===== src/rtl/key_scan_ctrl.sv =====
// 4x4 keypad scanner: rotates a one-hot-low column drive, debounces a single pressed key
// and reports it as a latched {code_c, code_r} pair with a one-cycle key_valid strobe.
module key_scan_ctrl #(
    parameter int SCAN_DIV       = 50000,
    parameter int DEBOUNCE_SCANS = 4
) (
    input  logic       clk,
    input  logic       rst,
    input  logic [3:0] KEY_R,
    output logic [3:0] KEY_C,
    output logic [3:0] code_c,
    output logic [3:0] code_r,
    output logic       key_valid,
    output logic       key_down
);

    localparam int DIV_W = (SCAN_DIV > 1) ? $clog2(SCAN_DIV) : 1;
    localparam int CNT_W = $clog2(DEBOUNCE_SCANS + 1);
    localparam logic [DIV_W-1:0] DIV_LAST = DIV_W'(SCAN_DIV - 1);
    localparam logic [CNT_W-1:0] CNT_DONE = CNT_W'(DEBOUNCE_SCANS);

    typedef enum logic [1:0] {
        SCAN,
        DEBOUNCE,
        ACCEPT,
        PRESSED
    } state_t;

    state_t           state, state_n;
    logic [DIV_W-1:0] div;
    logic [1:0]       col_idx, col_idx_n;
    logic [3:0]       cand_c, cand_c_n;
    logic [3:0]       cand_r, cand_r_n;
    logic [CNT_W-1:0] cnt, cnt_n, cnt_inc;
    logic [CNT_W-1:0] rel_cnt, rel_cnt_n, rel_inc;
    logic [3:0]       code_c_n, code_r_n;
    logic             key_valid_n, key_down_n;
    logic             tick;
    logic             row_valid;

    assign tick      = (div == DIV_LAST);
    assign row_valid = ($countones(~KEY_R) == 1);
    assign cnt_inc   = cnt + CNT_W'(1);
    assign rel_inc   = rel_cnt + CNT_W'(1);
    assign KEY_C     = ~(4'b1000 >> col_idx);

    // The dwell divider free-runs regardless of FSM state so column timing never slips.
    // NOTE: sequential state uses non-blocking (<=) so every register samples pre-edge values.
    always_ff @(posedge clk) begin
        if (rst || tick) div <= '0;
        else             div <= div + DIV_W'(1);
    end

    always_comb begin
        // NOTE: every output of this block is defaulted first so no path can infer a latch.
        state_n     = state;
        col_idx_n   = col_idx;
        cand_c_n    = cand_c;
        cand_r_n    = cand_r;
        cnt_n       = cnt;
        rel_cnt_n   = rel_cnt;
        code_c_n    = code_c;
        code_r_n    = code_r;
        key_valid_n = 1'b0;
        key_down_n  = key_down;

        case (state)
            SCAN: if (tick) begin
                if (row_valid) begin
                    cand_c_n = KEY_C;
                    cand_r_n = KEY_R;
                    cnt_n    = CNT_W'(1);
                    state_n  = (DEBOUNCE_SCANS == 1) ? ACCEPT : DEBOUNCE;
                end else begin
                    col_idx_n = col_idx + 2'd1;
                end
            end
            DEBOUNCE: if (tick) begin
                if (KEY_R == cand_r) begin
                    cnt_n = cnt_inc;
                    if (cnt_inc == CNT_DONE) state_n = ACCEPT;
                end else begin
                    cnt_n     = '0;
                    col_idx_n = col_idx + 2'd1;
                    state_n   = SCAN;
                end
            end
            // One extra cycle so the accepted pair is presented a clock after the deciding tick.
            ACCEPT: begin
                code_c_n    = cand_c;
                code_r_n    = cand_r;
                key_valid_n = 1'b1;
                key_down_n  = 1'b1;
                cnt_n       = '0;
                rel_cnt_n   = '0;
                state_n     = PRESSED;
            end
            PRESSED: if (tick) begin
                if (KEY_R == 4'b1111) begin
                    if (rel_inc == CNT_DONE) begin
                        rel_cnt_n  = '0;
                        key_down_n = 1'b0;
                        col_idx_n  = col_idx + 2'd1;
                        state_n    = SCAN;
                    end else begin
                        rel_cnt_n = rel_inc;
                    end
                end else begin
                    rel_cnt_n = '0;
                end
            end
            default: state_n = SCAN;
        endcase
    end

    always_ff @(posedge clk) begin
        if (rst) begin
            state     <= SCAN;
            col_idx   <= '0;
            cand_c    <= 4'b1111;
            cand_r    <= 4'b1111;
            cnt       <= '0;
            rel_cnt   <= '0;
            code_c    <= 4'b1111;
            code_r    <= 4'b1111;
            key_valid <= 1'b0;
            key_down  <= 1'b0;
        end else begin
            state     <= state_n;
            col_idx   <= col_idx_n;
            cand_c    <= cand_c_n;
            cand_r    <= cand_r_n;
            cnt       <= cnt_n;
            rel_cnt   <= rel_cnt_n;
            code_c    <= code_c_n;
            code_r    <= code_r_n;
            key_valid <= key_valid_n;
            key_down  <= key_down_n;
        end
    end

endmodule


===== config.mk =====
export PLATFORM = ihp-sg13g2
export DESIGN_NAME = key_scan_ctrl
export DESIGN_NICKNAME = d
export VERILOG_FILES = /design/src/rtl/key_scan_ctrl.sv
export SDC_FILE = /design/constraint.sdc
export NUM_CORES = 1
export LEC_CHECK = 0
export ABC_AREA = 1
export BUFFER_PORTS_ARGS = -buffer_cell sg13g2_buf_2
export CORE_MARGIN = 20
export CORE_UTILIZATION = 30
export CTS_BUF_LIST = sg13g2_buf_8
export DETAILED_ROUTE_END_ITERATION = 6
export PLACE_DENSITY = 0.47
export REMOVE_ABC_BUFFERS = 1
export SYNTH_ARGS = -nofsm -noshare
export SYNTH_HDL_FRONTEND = slang
export SYNTH_SLANG_ARGS = --single-unit

===== constraint.sdc =====
create_clock -name clk -period 2.05 [get_ports clk]
set_clock_uncertainty 0.2 [all_clocks]
set_input_delay 0.205 -clock clk [delete_from_list [all_inputs] [get_ports clk]]
set_output_delay 0.205 -clock clk [all_outputs]
set_load 0.02 [all_outputs]

==> impl_summary.txt, run 1 <==
----------------------------------------------------
[Floorplanning]
  Die Span Y ... 152.8 um
  Tap cell count ... 0
  Num ports ... 20
  Initial core utilization ... 30.98%
  Area inside the core boundary ... 0.01231 sq mm
  Site Rows ... 29
  Horizontal die dimension ... 152.8 um
  Die ar. ... 0.02333 sq mm

[Timing]
  Final count of negative-setup-slack endpoints ... 0
  Final min period ... 1.651 ns
  Setup repair after global routing missed its margin ... false
  Transition time of the tightest slew-check pin ... 0.2298 ns
  Setup slack of the critical path after layout ... 0.3994 ns
  Count of endpoints failing hold in the final timing report ... 0
  Portion of the clock cycle consumed by the worst path in the final layout ... 80.52%
  Pins over their fanout limit ... 0
  Max-slew violation total from the final report ... 0
  Slew Limit Headroom ... 90.84%
  Setup_tns ... 0 ns
  Highest clock rate ... 0.6058 GHz

[Place]
  Pre-CTS WS ... 0.3808 ns
  PortBufs ... 19
  Placed Instances ... 309
  Estimated wirelength of the detail-placed design ... 4.564 mm
  Weighted congestion at the end of routability-driven global placement ... 0.4669

[Logic synthesis]
  Dominant register cell in the synthesized netlist ... sg13g2_dfrbpq_1
  Share of the synthesized area in compound gates (AO/OA/AOI/OAI) ... 13.27%
  Number of distinct standard cells referenced by the synthesized netlist ... 23
  Leading cell type by number of instances after synthesis ... sg13g2_dfrbpq_1
  Combinational family with the most area after synthesis ... simple AND/OR/NAND/NOR gates
  Dominant cells by area after synthesis ... sg13g2_dfrbpq_1 (57%), sg13g2_nor2_1 (6.7%), sg13g2_a21oi_1 (6.4%), sg13g2_o21ai_1 (5.9%), sg13g2_nand2_1 (4.9%)
  Synthesized area ... 0.003814 sq mm
  Warnings, synthesis ... 1
  Mean cell area of the mapped netlist ... 15.57 sq um
  Sequential cell area fraction in the yosys report ... 56.52%
  List of most frequent post-synthesis cells ... sg13g2_dfrbpq_1 (44), sg13g2_nor2_1 (35), sg13g2_inv_1 (33)
  Flop and latch count out of synthesis ... 44
  Instance count of the mapped netlist ... 245
  Simple-gate share of the synthesized area ... 22.98%
  Top cell type's share of synthesized area ... 56.52%
  Share of synthesized area spent on multiplexers ... 0%
  Xor/xnor share of the synthesized area ... 1.142%
  Largest area contributor in the synthesized netlist ... sg13g2_dfrbpq_1

[Worst setup path]
  Arr. time, crit path ... 1.50 ns
  Largest fanout of any net on the critical path ... 4
  Classification of the worst setup path ... reg -> reg
  Worst setup SP type ... register
  Category of the worst setup path capture point ... register
  Data required time at the worst endpoint ... 1.90 ns

[Clocking]
  Clock input transition at the sequential cells of the worst setup and hold paths ... 0.03 ns
  Source-to-sink clock delay at the later pin of the worst-skew pair ... 0.17 ns
  Root buffer cell ... sg13g2_buf_8
  CTS max path bufs ... 2
  Clock tree sinks ... 44
  CTS tree ... done
  Number of clock buffers inserted by TritonCTS ... 9
  H-Tree Depth ... 3

[Global routing]
  Global-route wire length before repair ... 9.734 mm
  Grt peak-use layer ... Metal2
  Overflow left after global routing ... 0
  Routing usage on Metal3 ... 6.003%
  GR Metal2 Demand/Resource ... 9.259%
  Initial antenna violation count ... 0
  Vias in the first global route ... 1,722
  Global router's overall resource usage ... 3.720%
  Maximum number of pins on one net before global-route repair ... 9
  Global Route Metal4 Usage ... 0%

[Pwr]
  Clock network power share ... 32.1%
  Share of total power in combinational logic ... 2.2%
  Sequential share of power ... 65.7%
  Internal power summed over all cells ... 1.460 mW
  Switching component of the power ... 248.5 uW
  Total power ... 1.709 mW
  Sw Share ... 14.54%
  Peak VDD IR ... 4.223 mV
  Ratio of total power to cell area ... 374.6 mW/mm^2
  Total leakage power ... 494.7 nW

[Detailed routing]
  Total iterations of the first detailed-routing run ... 4
  Routed WL ... 5.932 mm
  Vias per std cell ... 4.926
  Initial DRC Count ... 48
  Total via count in the routed design ... 1,591
  Antenna Nets Post-Route ... 0
  Routed length per instance ... 18.37 um
  Remaining routing DRC violations ... 0

[Final layout]
  Footprint of the multi-input gates ... 0.001426 sq mm
  Sequential Area ... 0.002156 sq mm
  Count of filler cells inserted in the layout ... 823
  Number of standard cells in the layout, taps in and fillers out ... 323
  Post-layout net count ... 327
  Number of inserted diodes ... 0
  Layout area overhead ... 19.60%
  Core utilization of the finished layout ... 37.05%
  Share of post-route cells with drive strength above 1 ... 11.15%

[Run status]
  Result of the run ... finished, final reports clean

[Worst hold path]
  Worst Hold Class ... in -> reg

[Run]
  Max-cap viol count ... 0

----------------------------------------------------
==> cells in the final DEF, fill, tap and decap left out <==
cell type	Yosys	routed
sg13g2_dfrbpq_1	44	44
sg13g2_tiehi	1	44
sg13g2_inv_1	33	37
sg13g2_nor2_1	35	35
sg13g2_a21oi_1	27	27
sg13g2_nand2_1	26	26
sg13g2_o21ai_1	25	25
sg13g2_buf_2	1	19
sg13g2_nor3_1	17	17
sg13g2_buf_8	0	9
sg13g2_buf_1	5	8
sg13g2_nand3_1	7	7
sg13g2_nor2b_1	4	4
sg13g2_nor3_2	3	3
sg13g2_nand4_1	3	3
sg13g2_nand2b_1	3	3
sg13g2_nand2_2	2	2
sg13g2_xor2_1	2	2
sg13g2_a22oi_1	2	2
sg13g2_nor4_2	1	1
sg13g2_xnor2_1	1	1
sg13g2_a21o_1	1	1
sg13g2_nand2b_2	1	1
sg13g2_nor2b_2	1	1
sg13g2_dlygate4sd3_1	0	1
==> timing repair <==
action,4_1_cts,5_1_grt
setup buffers,0,0
hold buffers,1,0
endpoints found under the hold margin,1,0
gates resized for setup,0,0
==> cell families (layout without fill, tap and decap cells) <==
| group | after synthesis | in the layout |
|---|---|---|
| buf+inv | 39 | 74 |
| xor+xnor | 3 | 3 |
| flops | 44 | 44 |
| simple gates | 103 | 103 |
| other cells | 1 | 44 |
| compound gates | 55 | 55 |
==> stage by stage <==
stage          cell area [sq um]  hold slack (ns)
6_report                    4561          0.05985
3_3_place_gp                4311          0.07300
4_1_cts                     4561          0.05792
3_5_place_dp                4311          0.07561
2_1_floorplan               4081          0.05662
5_1_grt                     4561          0.05863
==> worst max-delay path, stage by stage, from the launching register on <==
cell	delay, ns
sg13g2_dfrbpq_1	0.20
sg13g2_nand2_2	0.08
sg13g2_nor3_2	0.15
sg13g2_nand4_1	0.21
sg13g2_nor3_2	0.15
sg13g2_nand3_1	0.17
sg13g2_nor3_2	0.17
sg13g2_nand2_2	0.08
sg13g2_nand2b_2	0.03
sg13g2_nor2b_2	0.09
==> cell type report <==
class	count	area share, %
Multi-Input combinational cell	161	31.26
Sequential cell	44	47.26
Tie cell	44	7.001
Inverter	33	3.938
Timing Repair Buffer	28	5.410
Clock inverter	4	0.4773
Clock buffer	9	4.654
==> state kept, by name, summed over array words and instances (netlist names) <==
signal and count:
div 16, cand_c 4, cand_r 4, code_c 4, code_r 4, cnt 3, rel_cnt 3, col_idx 2
state 2, key_down 1, key_valid 1
==> metal layers <==
layer	share of wire, %	wire length [um]
Metal4	0.35	21
Metal5	0	0
Metal2	58	3434
Metal3	42	2475
==> power groups by stage <==
stage / logic, mW / clock network, mW / registers (mW)
6_report: 0.0383 / 0.548 / 1.12
5_1_grt: 0.0445 / 0.597 / 1.12
4_1_cts: 0.0377 / 0.570 / 1.12
3_5_place_dp: 0.0364 / 0 / 1.13
3_3_place_gp: 0.0366 / 0 / 1.13
2_1_floorplan: 0.0221 / 0 / 1.13
==> path summary, 6_finish.rpt <==
kind	endpoint	slack, ns	cells past startpoint	from
min reg2reg	rel_cnt[2]$_SDFFE_PP0P_	0.08	1	rel_cnt[2]$_SDFFE_PP0P_
max reg2reg	div[15]$_SDFF_PP0_	0.40	9	div[0]$_SDFF_PP0_
max	div[15]$_SDFF_PP0_	0.40	9	div[0]$_SDFF_PP0_
min	cand_r[1]$_SDFFE_PP1P_	0.06	3	KEY_R[1]
Power figures use the tool's default switching activity.
==> inputs of run 2 (changes only) <==
clock period = 1.62 ns   (was 2.05 ns; I/O delays follow)
==> run 2 against run 1 <==
- flip-flop and latch count unchanged
- largest power group unchanged
- non-clock buffer count up 4
- clock power up 28%
- via count up 3.4%
- clock-buffer cell count unchanged
- worst hold slack worse by 0.039 ns
- sequential share of layout area down 0.28 points
- highest routed layer unchanged
- die area unchanged
- final cell count up 1.2%
==> impl_summary.txt, run 2 (synthesis gave the netlist of run 1 again) <==
----------------------------------------------------
[Clocking]
  Number of clock buffers inserted by TritonCTS ... 9 (unchanged)
  H-Tree Depth ... 3 (unchanged)
  Clock tree sinks ... 44 (unchanged)
  Source-to-sink clock delay at the later pin of the worst-skew pair ... 0.17 ns (about the same)
  Cts-stage hold buffer count ... 0 (-1)
  Root buffer cell ... sg13g2_buf_8
  Clock input transition at the sequential cells of the worst setup and hold paths ... 0.03 ns (about the same)
  CTS tree ... done
  CTS max path bufs ... 2 (unchanged)

[Final layout]
  Flip-flop count of the largest register, all copies and words added ... 16 (unchanged)
  Post-layout net count ... 331 (+1.2%)
  Layout area overhead ... 20.31%
  Top library cells by usage in the layout, fill and taps aside ... sg13g2_dfrbpq_1 (44), sg13g2_tiehi (44), sg13g2_inv_1 (37), sg13g2_nor2_1 (35), sg13g2_a21oi_1 (27)
  Share of post-route cells with drive strength above 1 ... 12.23% (+1.1 points)
  Largest register by flop count ... div
  Number of inserted diodes ... 0 (unchanged)

[Timing]
  Portion of the clock cycle consumed by the worst path in the final layout ... 91.26% (+11 points)
  Pins over their fanout limit ... 0 (unchanged)
  Highest clock rate ... 0.6764 GHz (+12%)
  Final min period ... 1.478 ns (-0.1722 ns)
  Count of endpoints failing hold in the final timing report ... 0 (unchanged)
  Setup_tns ... 0 ns (unchanged)
  Slew Limit Headroom ... 90.76% (about the same)
  Setup repair after global routing missed its margin ... false
  Worst slack on hold paths ... 0.02101 ns (-0.03883 ns)
  Final count of negative-setup-slack endpoints ... 0 (unchanged)
  Max-slew violation total from the final report ... 0 (unchanged)
  Transition time of the tightest slew-check pin ... 0.2317 ns (+0.001968 ns)

[Detailed routing]
  Remaining routing DRC violations ... 0 (unchanged)
  Total via count in the routed design ... 1,645 (+3.4%)
  Routed WL ... 5.970 mm (+0.64%)
  Routed length per instance ... 18.26 um (-0.59%)
  Vias per std cell ... 5.031 (+2.1%)
  Antenna Nets Post-Route ... 0 (unchanged)
  Initial DRC Count ... 50 (+4.2%)
  Total iterations of the first detailed-routing run ... 4 (unchanged)

[Place]
  Estimated wirelength of the detail-placed design ... 4.566 mm (about the same)
  Weighted congestion at the end of routability-driven global placement ... 0.4674 (+0.11%)
  PortBufs ... 19 (unchanged)

[Worst setup path]
  Reg2reg setup slack ... 0.14 ns (-0.26 ns)
  Largest fanout of any net on the critical path ... 4 (unchanged)
  Source of the worst register-to-register timing path ... div[0]$_SDFF_PP0_
  Category of the worst setup path capture point ... register
  Classification of the worst setup path ... reg -> reg
  Worst stage delay on the critical path ... 0.20 ns (about the same)
  Critical path destination ... col_idx[0]$_SDFFE_PP0P_
  Arr. time, crit path ... 1.33 ns (-0.17 ns)
  Depth of the worst register-to-register path ... 10 (+1)
  Critical Path Start ... div[0]$_SDFF_PP0_
  Data required time at the worst endpoint ... 1.47 ns (-0.43 ns)
  Worst setup SP type ... register
  Critical Path Slowest Stage Cell ... sg13g2_dfrbpq_1
  Cells traversed along the worst timing path ... nand2_2, nor2_1, nand2_1, nor4_2, buf_2, a21oi_1, inv_1, nand2_1, o21ai_1, a21oi_1
  FF-to-FF End ... col_idx[0]$_SDFFE_PP0P_

[Global routing]
  Initial antenna violation count ... 0 (unchanged)
  Global-route wire length before repair ... 10.00 mm (+2.7%)
  Maximum number of pins on one net before global-route repair ... 9 (unchanged)
  Vias in the first global route ... 1,748 (+1.5%)
  Global router's overall resource usage ... 3.792% (+0.072 points)
  Overflow left after global routing ... 0 (unchanged)

[Pwr]
  Peak VDD IR ... 3.361 mV (-20%)
  Total leakage power ... 492.8 nW (-0.38%)
  Ratio of total power to cell area ... 472.9 mW/mm^2 (+26%)

[Floorplanning]
  Die ar. ... 0.02333 sq mm (unchanged)
  Area inside the core boundary ... 0.01231 sq mm (unchanged)
  Die Span Y ... 152.8 um (unchanged)
  Site Rows ... 29 (unchanged)
  Initial core utilization ... 30.98% (unchanged)
  Tap cell count ... 0 (unchanged)
  Horizontal die dimension ... 152.8 um (unchanged)
  Num ports ... 20 (unchanged)

[Run]
  Max-cap viol count ... 0 (unchanged)

[Run status]
  Result of the run ... finished, final reports clean

[Worst hold path]
  Worst Hold Class ... in -> reg

----------------------------------------------------
-- run 2: power breakdown --
part           total, mW  internal [mW]  switching [mW]
Clock              0.701          0.415           0.286
Sequential          1.42           1.42         0.00201
Combinational     0.0481         0.0128          0.0353
-- run 2: through the flow --
stage          cell area [sq um]  instances  total power [mW]  utilization [%]  setup WS [ns]
2_1_floorplan               4081        282             1.461                -         0.1858
3_3_place_gp                4335        312             1.480            35.20        0.09744
3_5_place_dp                4335        312             1.480            35.20        0.05047
6_report                    4589        327             2.170            37.27         0.1416
4_1_cts                     4569        325             2.195            37.11        0.05033
5_1_grt                     4589        327             2.243            37.27       0.001028
-- run 2: area by class of cell --
class / instances / area [sq um]
fillers: 822 / 7724
flip-flops and latches: 44 / 2156
multi-input cells: 161 / 1426
tie cells: 44 / 319.3
repair buffers: 32 / 274.0
clock buffers: 9 / 212.3
inverters: 33 / 179.6
clock inverters: 4 / 21.77
-- run 2: worst min path at each step --
stage	slack, ns	endpoint	startpoint	depth (start not counted)
finish	0.02	cand_c[0]$_SDFFE_PP1P_	rst	3
global route	0.03	cand_r[0]$_SDFFE_PP1P_	KEY_R[0]	3
CTS	0.02	cand_r[1]$_SDFFE_PP1P_	KEY_R[1]	3
detailed placement	0.07	rel_cnt[2]$_SDFFE_PP0P_	rel_cnt[2]$_SDFFE_PP0P_	1
global placement	0.07	rel_cnt[2]$_SDFFE_PP0P_	rel_cnt[2]$_SDFFE_PP0P_	1
floorplan	0.01	col_idx[1]$_SDFFE_PP0P_	rst	1
-- run 2: worst max-delay path: cells and delay by family (launching register included) --
family	cells	cell delay [ns]
flops	1	0.20
compound gates	3	0.25
buf+inv	2	0.21
simple gates	5	0.48
-- run 2: what timing repair did --
action | in CTS | in global routing
hold endpoints to repair | 0 | 0
setup buffers | 0 | 2
gates resized for setup | 0 | 2
endpoints found under the setup margin | 0 | 20
-- run 2: routing by layer --
metal   wire [um]  share of wire, %  vias to the layer above  GRT usage (%)
Metal1          -                 -                      957              -
Metal2       3424                57                      682          9.786
Metal4         25              0.42                        0              0
Metal3       2520                42                        6          5.854
Metal5          0                 0                        -              0
==> inputs of run 3 (changes only) <==
ABC_AREA = not set   (was 1)
CORE_ASPECT_RATIO = 1.1   (was not set)
CTS_CLUSTER_DIAMETER = 80   (was not set)
PLACE_DENSITY = 0.46   (was 0.47)
==> run 3 against run 2 <==
- critical path type unchanged
- highest routed layer unchanged
- largest power group unchanged
- maximum frequency increased by 0.36%
- clock-buffer cell count unchanged
- critical path depth decreased by 4
- non-clock buffer count increased by 13
- core utilization decreased by 1.0 points
- flip-flop and latch count unchanged
==> impl_summary.txt, run 3 <==
----------------------------------------------------
[Logic synthesis]
  Sequential cell area fraction in the yosys report ... 48.65% (-7.9 points)
  Warnings, synthesis ... 1 (unchanged)
  Instance count of the mapped netlist ... 283 (+16%)
  Number of distinct standard cells referenced by the synthesized netlist ... 31 (+35%)
  Flop and latch count out of synthesis ... 44 (unchanged)
  Synthesized area ... 0.004431 sq mm (+16%)
  List of most frequent post-synthesis cells ... sg13g2_dfrbpq_1 (44), sg13g2_nor2_1 (37), sg13g2_nand3_1 (29)
  Largest area contributor in the synthesized netlist ... sg13g2_dfrbpq_1
  Top cell type's share of synthesized area ... 48.65% (-7.9 points)
  Leading cell type by number of instances after synthesis ... sg13g2_dfrbpq_1
  Dominant register cell in the synthesized netlist ... sg13g2_dfrbpq_1
  Mean cell area of the mapped netlist ... 15.66 sq um (+0.58%)
  Dominant cells by area after synthesis ... sg13g2_dfrbpq_1 (49%), sg13g2_nor2_1 (6.1%), sg13g2_nand3_1 (5.9%), sg13g2_o21ai_1 (4.5%), sg13g2_xor2_1 (3.9%)

[Worst setup path]
  Largest fanout of any net on the critical path ... 7 (+3)
  FF-to-FF End ... state[0]$_SDFFE_PP0P_
  Depth of the worst register-to-register path ... 6 (-4)
  Reg2reg setup slack ... 0.15 ns (about the same)
  Worst setup SP type ... register
  Worst stage delay on the critical path ... 0.23 ns (+0.03 ns)
  Data required time at the worst endpoint ... 1.48 ns (about the same)
  Arr. time, crit path ... 1.34 ns (about the same)
  Category of the worst setup path capture point ... register
  Top Family by Delay on Critical Path ... simple AND/OR/NAND/NOR gates
  Cells traversed along the worst timing path ... and4_1, nand3_1, o21ai_1, buf_1, nand3_1, mux2_1
  Bufs and invs on worst path ... 1 (-1)
  Critical Path Slowest Stage Cell ... sg13g2_and4_1
  Classification of the worst setup path ... reg -> reg
  Most frequent CP cell ... sg13g2_nand3_1
  Source of the worst register-to-register timing path ... div[1]$_SDFF_PP0_

[Timing]
  Slew Limit Headroom ... 89.37% (-1.4 points)
  Count of endpoints failing hold in the final timing report ... 0 (unchanged)
  Highest clock rate ... 0.6788 GHz (+0.36%)
  Pins over their fanout limit ... 0 (unchanged)
  Setup_tns ... 0 ns (unchanged)
  Max-slew violation total from the final report ... 0 (unchanged)
  Setup slack of the critical path after layout ... 0.1469 ns (+0.005272 ns)
  Setup repair after global routing missed its margin ... false
  Transition time of the tightest slew-check pin ... 0.2666 ns (+0.03483 ns)
  Final count of negative-setup-slack endpoints ... 0 (unchanged)
  Portion of the clock cycle consumed by the worst path in the final layout ... 90.93% (-0.33 points)
  Final min period ... 1.473 ns (-0.005272 ns)

[Clocking]
  CTS tree ... done
  Source-to-sink clock delay at the later pin of the worst-skew pair ... 0.18 ns (about the same)
  Number of clock buffers inserted by TritonCTS ... 9 (unchanged)
  Number of buffers added for setup after CTS ... 0 (unchanged)
  Clock tree sinks ... 44 (unchanged)
  H-Tree Depth ... 3 (unchanged)
  CTS max path bufs ... 2 (unchanged)
  Root buffer cell ... sg13g2_buf_8
  Clock input transition at the sequential cells of the worst setup and hold paths ... 0.03 ns (about the same)

[Global routing]
  Global router's overall resource usage ... 4.493% (+0.70 points)
  Maximum number of pins on one net before global-route repair ... 9 (unchanged)
  Vias in the first global route ... 2,136 (+22%)
  Global-route wire length before repair ... 13.23 mm (+32%)
  Initial antenna violation count ... 0 (unchanged)
  Overflow left after global routing ... 0 (unchanged)

[Pwr]
  Share of total power in combinational logic ... 4.0% (+1.8 points)
  Clock network power share ... 31.9% (-0.4 points)
  Internal power summed over all cells ... 1.870 mW (+1.3%)
  Peak VDD IR ... 7.299 mV (+120%)
  Sw Share ... 16.26% (+1.4 points)
  Ratio of total power to cell area ... 427.0 mW/mm^2 (-9.7%)
  Total power ... 2.234 mW (+3.0%)
  Sequential share of power ... 64.1% (-1.4 points)
  Total leakage power ... 587.2 nW (+19%)
  Switching component of the power ... 363.3 uW (+13%)

[Place]
  PortBufs ... 19 (unchanged)
  Pre-CTS WS ... 0.1777 ns (+0.1272 ns)
  Estimated wirelength of the detail-placed design ... 6.127 mm (+34%)
  Weighted congestion at the end of routability-driven global placement ... 0.4531 (-3.1%)

[Run]
  Max-cap viol count ... 0 (unchanged)

[Final layout]
  Count of filler cells inserted in the layout ... 960 (+17%)
  Footprint of the multi-input gates ... 0.002112 sq mm (+48%)
  Sequential Area ... 0.002156 sq mm (unchanged)
  Flip-flop count of the largest register, all copies and words added ... 16 (unchanged)
  Post-layout net count ... 373 (+13%)
  Layout area overhead ... 18.10%
  Share of post-route cells with drive strength above 1 ... 8.672% (-3.6 points)
  Number of inserted diodes ... 0 (unchanged)
  Top library cells by usage in the layout, fill and taps aside ... sg13g2_dfrbpq_1 (44), sg13g2_tiehi (44), sg13g2_nor2_1 (37), sg13g2_nand3_1 (29), sg13g2_buf_1 (23)
  Largest register by flop count ... div

[Detailed routing]
  Initial DRC Count ... 94 (+88%)
  Total iterations of the first detailed-routing run ... 4 (unchanged)
  Routed length per instance ... 21.58 um (+18%)
  Total via count in the routed design ... 2,036 (+24%)
  Amount of wire on Metal3 after detailed routing ... 3.500 mm (+39%)
  Routed length on Metal2 ... 4.378 mm (+28%)
  Total length of routed Metal4 wires ... 84 um (+240%)
  Remaining routing DRC violations ... 0 (unchanged)
  Routed WL ... 7.963 mm (+33%)
  Vias per std cell ... 5.518 (+9.7%)
  Antenna Nets Post-Route ... 0 (unchanged)

[Run status]
  Result of the run ... finished, final reports clean

[Floorplanning]
  Site Rows ... 33 (+14%)
  Die ar. ... 0.02610 sq mm (+12%)
  Initial core utilization ... 30.71% (-0.27 points)
  Horizontal die dimension ... 155.9 um (+2.0%)
  Area inside the core boundary ... 0.01443 sq mm (+17%)
  Die Span Y ... 167.5 um (+9.6%)
  Tap cell count ... 0 (unchanged)
  Num ports ... 20 (unchanged)

[Worst hold path]
  Worst Hold Class ... in -> reg
  Worst-case hold path end point ... cand_r[3]$_SDFFE_PP1P_
  Hold depth ... 3 (unchanged)
  Worst hold path startpoint ... KEY_R[3]

----------------------------------------------------
-- run 3: cell types whose count changed in the layout (fill, tap and decap cells not counted), sizes merged, moves of 9 or more --
cell,before,now
xor2,2,12
buf,41,53
inv,37,11
a21oi,27,14
nand3,7,29
nand4,3,12
nor3,20,4
-- run 3: power groups by stage --
| stage | Clock, mW | Combinational [mW] | Sequential, mW |
|---|---|---|---|
| 2_1_floorplan | 0 | 0.0534 | 1.44 |
| 3_3_place_gp | 0 | 0.0887 | 1.44 |
| 3_5_place_dp | 0 | 0.0887 | 1.44 |
| 4_1_cts | 0.743 | 0.0903 | 1.43 |
| 5_1_grt | 0.784 | 0.102 | 1.43 |
| 6_report | 0.712 | 0.0900 | 1.43 |
-- run 3: cells by family (layout without fill, tap and decap cells) --
family | after synthesis | count (layout) | share of synthesized area (%)
AOI/OAI and AO/OA | 43 | 43 | 9.500
buffers and inverters | 22 | 65 | 3.522
muxes | 2 | 2 | 0.8190
xor gates and xnor gates | 17 | 17 | 5.569
other | 1 | 44 | 0.1638
and+or+nand+nor | 154 | 154 | 31.78
DFF | 44 | 44 | 48.65
-- run 3: tightest hold or removal path: stages --
cell            delay (ns)
sg13g2_buf_2          0.08
sg13g2_nand3_1        0.04
sg13g2_nand3_1        0.07
-- run 3: layout make-up --
cell class                      count  share of cell area [%]
Tie cell                           44                   6.103
Inverter                            7                  0.7282
Multi-Input combinational cell    216                   40.36
Clock inverter                      4                  0.4161
Timing Repair Buffer               45                   7.143
Clock buffer                        9                   4.057
Sequential cell                    44                   41.19
-- run 3: worst max-delay path by stage --
stage,start,endpoint,slack (ns),cells after the start
finish,div[1]$_SDFF_PP0_,state[0]$_SDFFE_PP0P_,0.15,6
global route,div[0]$_SDFF_PP0_,cnt[2]$_SDFFE_PP0P_,0.03,6
CTS,div[1]$_SDFF_PP0_,state[0]$_SDFFE_PP0P_,0.16,6
detailed placement,div[1]$_SDFF_PP0_,state[0]$_SDFFE_PP0P_,0.18,6
global placement,div[2]$_SDFF_PP0_,cnt[0]$_SDFFE_PP0P_,0.17,6
floorplan,div[8]$_SDFF_PP0_,cand_c[0]$_SDFFE_PP1P_,0.19,5
-- run 3: per-layer routing --
metal / vias up / GRT usage, % / part of all wire, %
Metal5: - / 0 / 0
Metal4: 0 / 0 / 1.1
Metal3: 24 / 7.427 / 44
Metal2: 856 / 10.90 / 55
Metal1: 1156 / - / -
-- run 3: stage by stage --
| stage | hold WS (ns) | area (sq um) | cells | utilization (%) |
|---|---|---|---|---|
| detailed placement | 0.1005 | 4982 | 355 | 34.53 |
| floorplan | 0.01472 | 4625 | 311 | - |
| finish | 0.02676 | 5233 | 369 | 36.26 |
| CTS | 0.01784 | 5233 | 369 | 36.26 |
| global placement | 0.09660 | 4982 | 355 | 34.53 |
| global route | 0.03272 | 5233 | 369 | 36.26 |
-- run 3: timing repair --
action,in CTS,in global routing
hold endpoints to repair,1,0
resized for setup,0,0
hold buffers,1,0
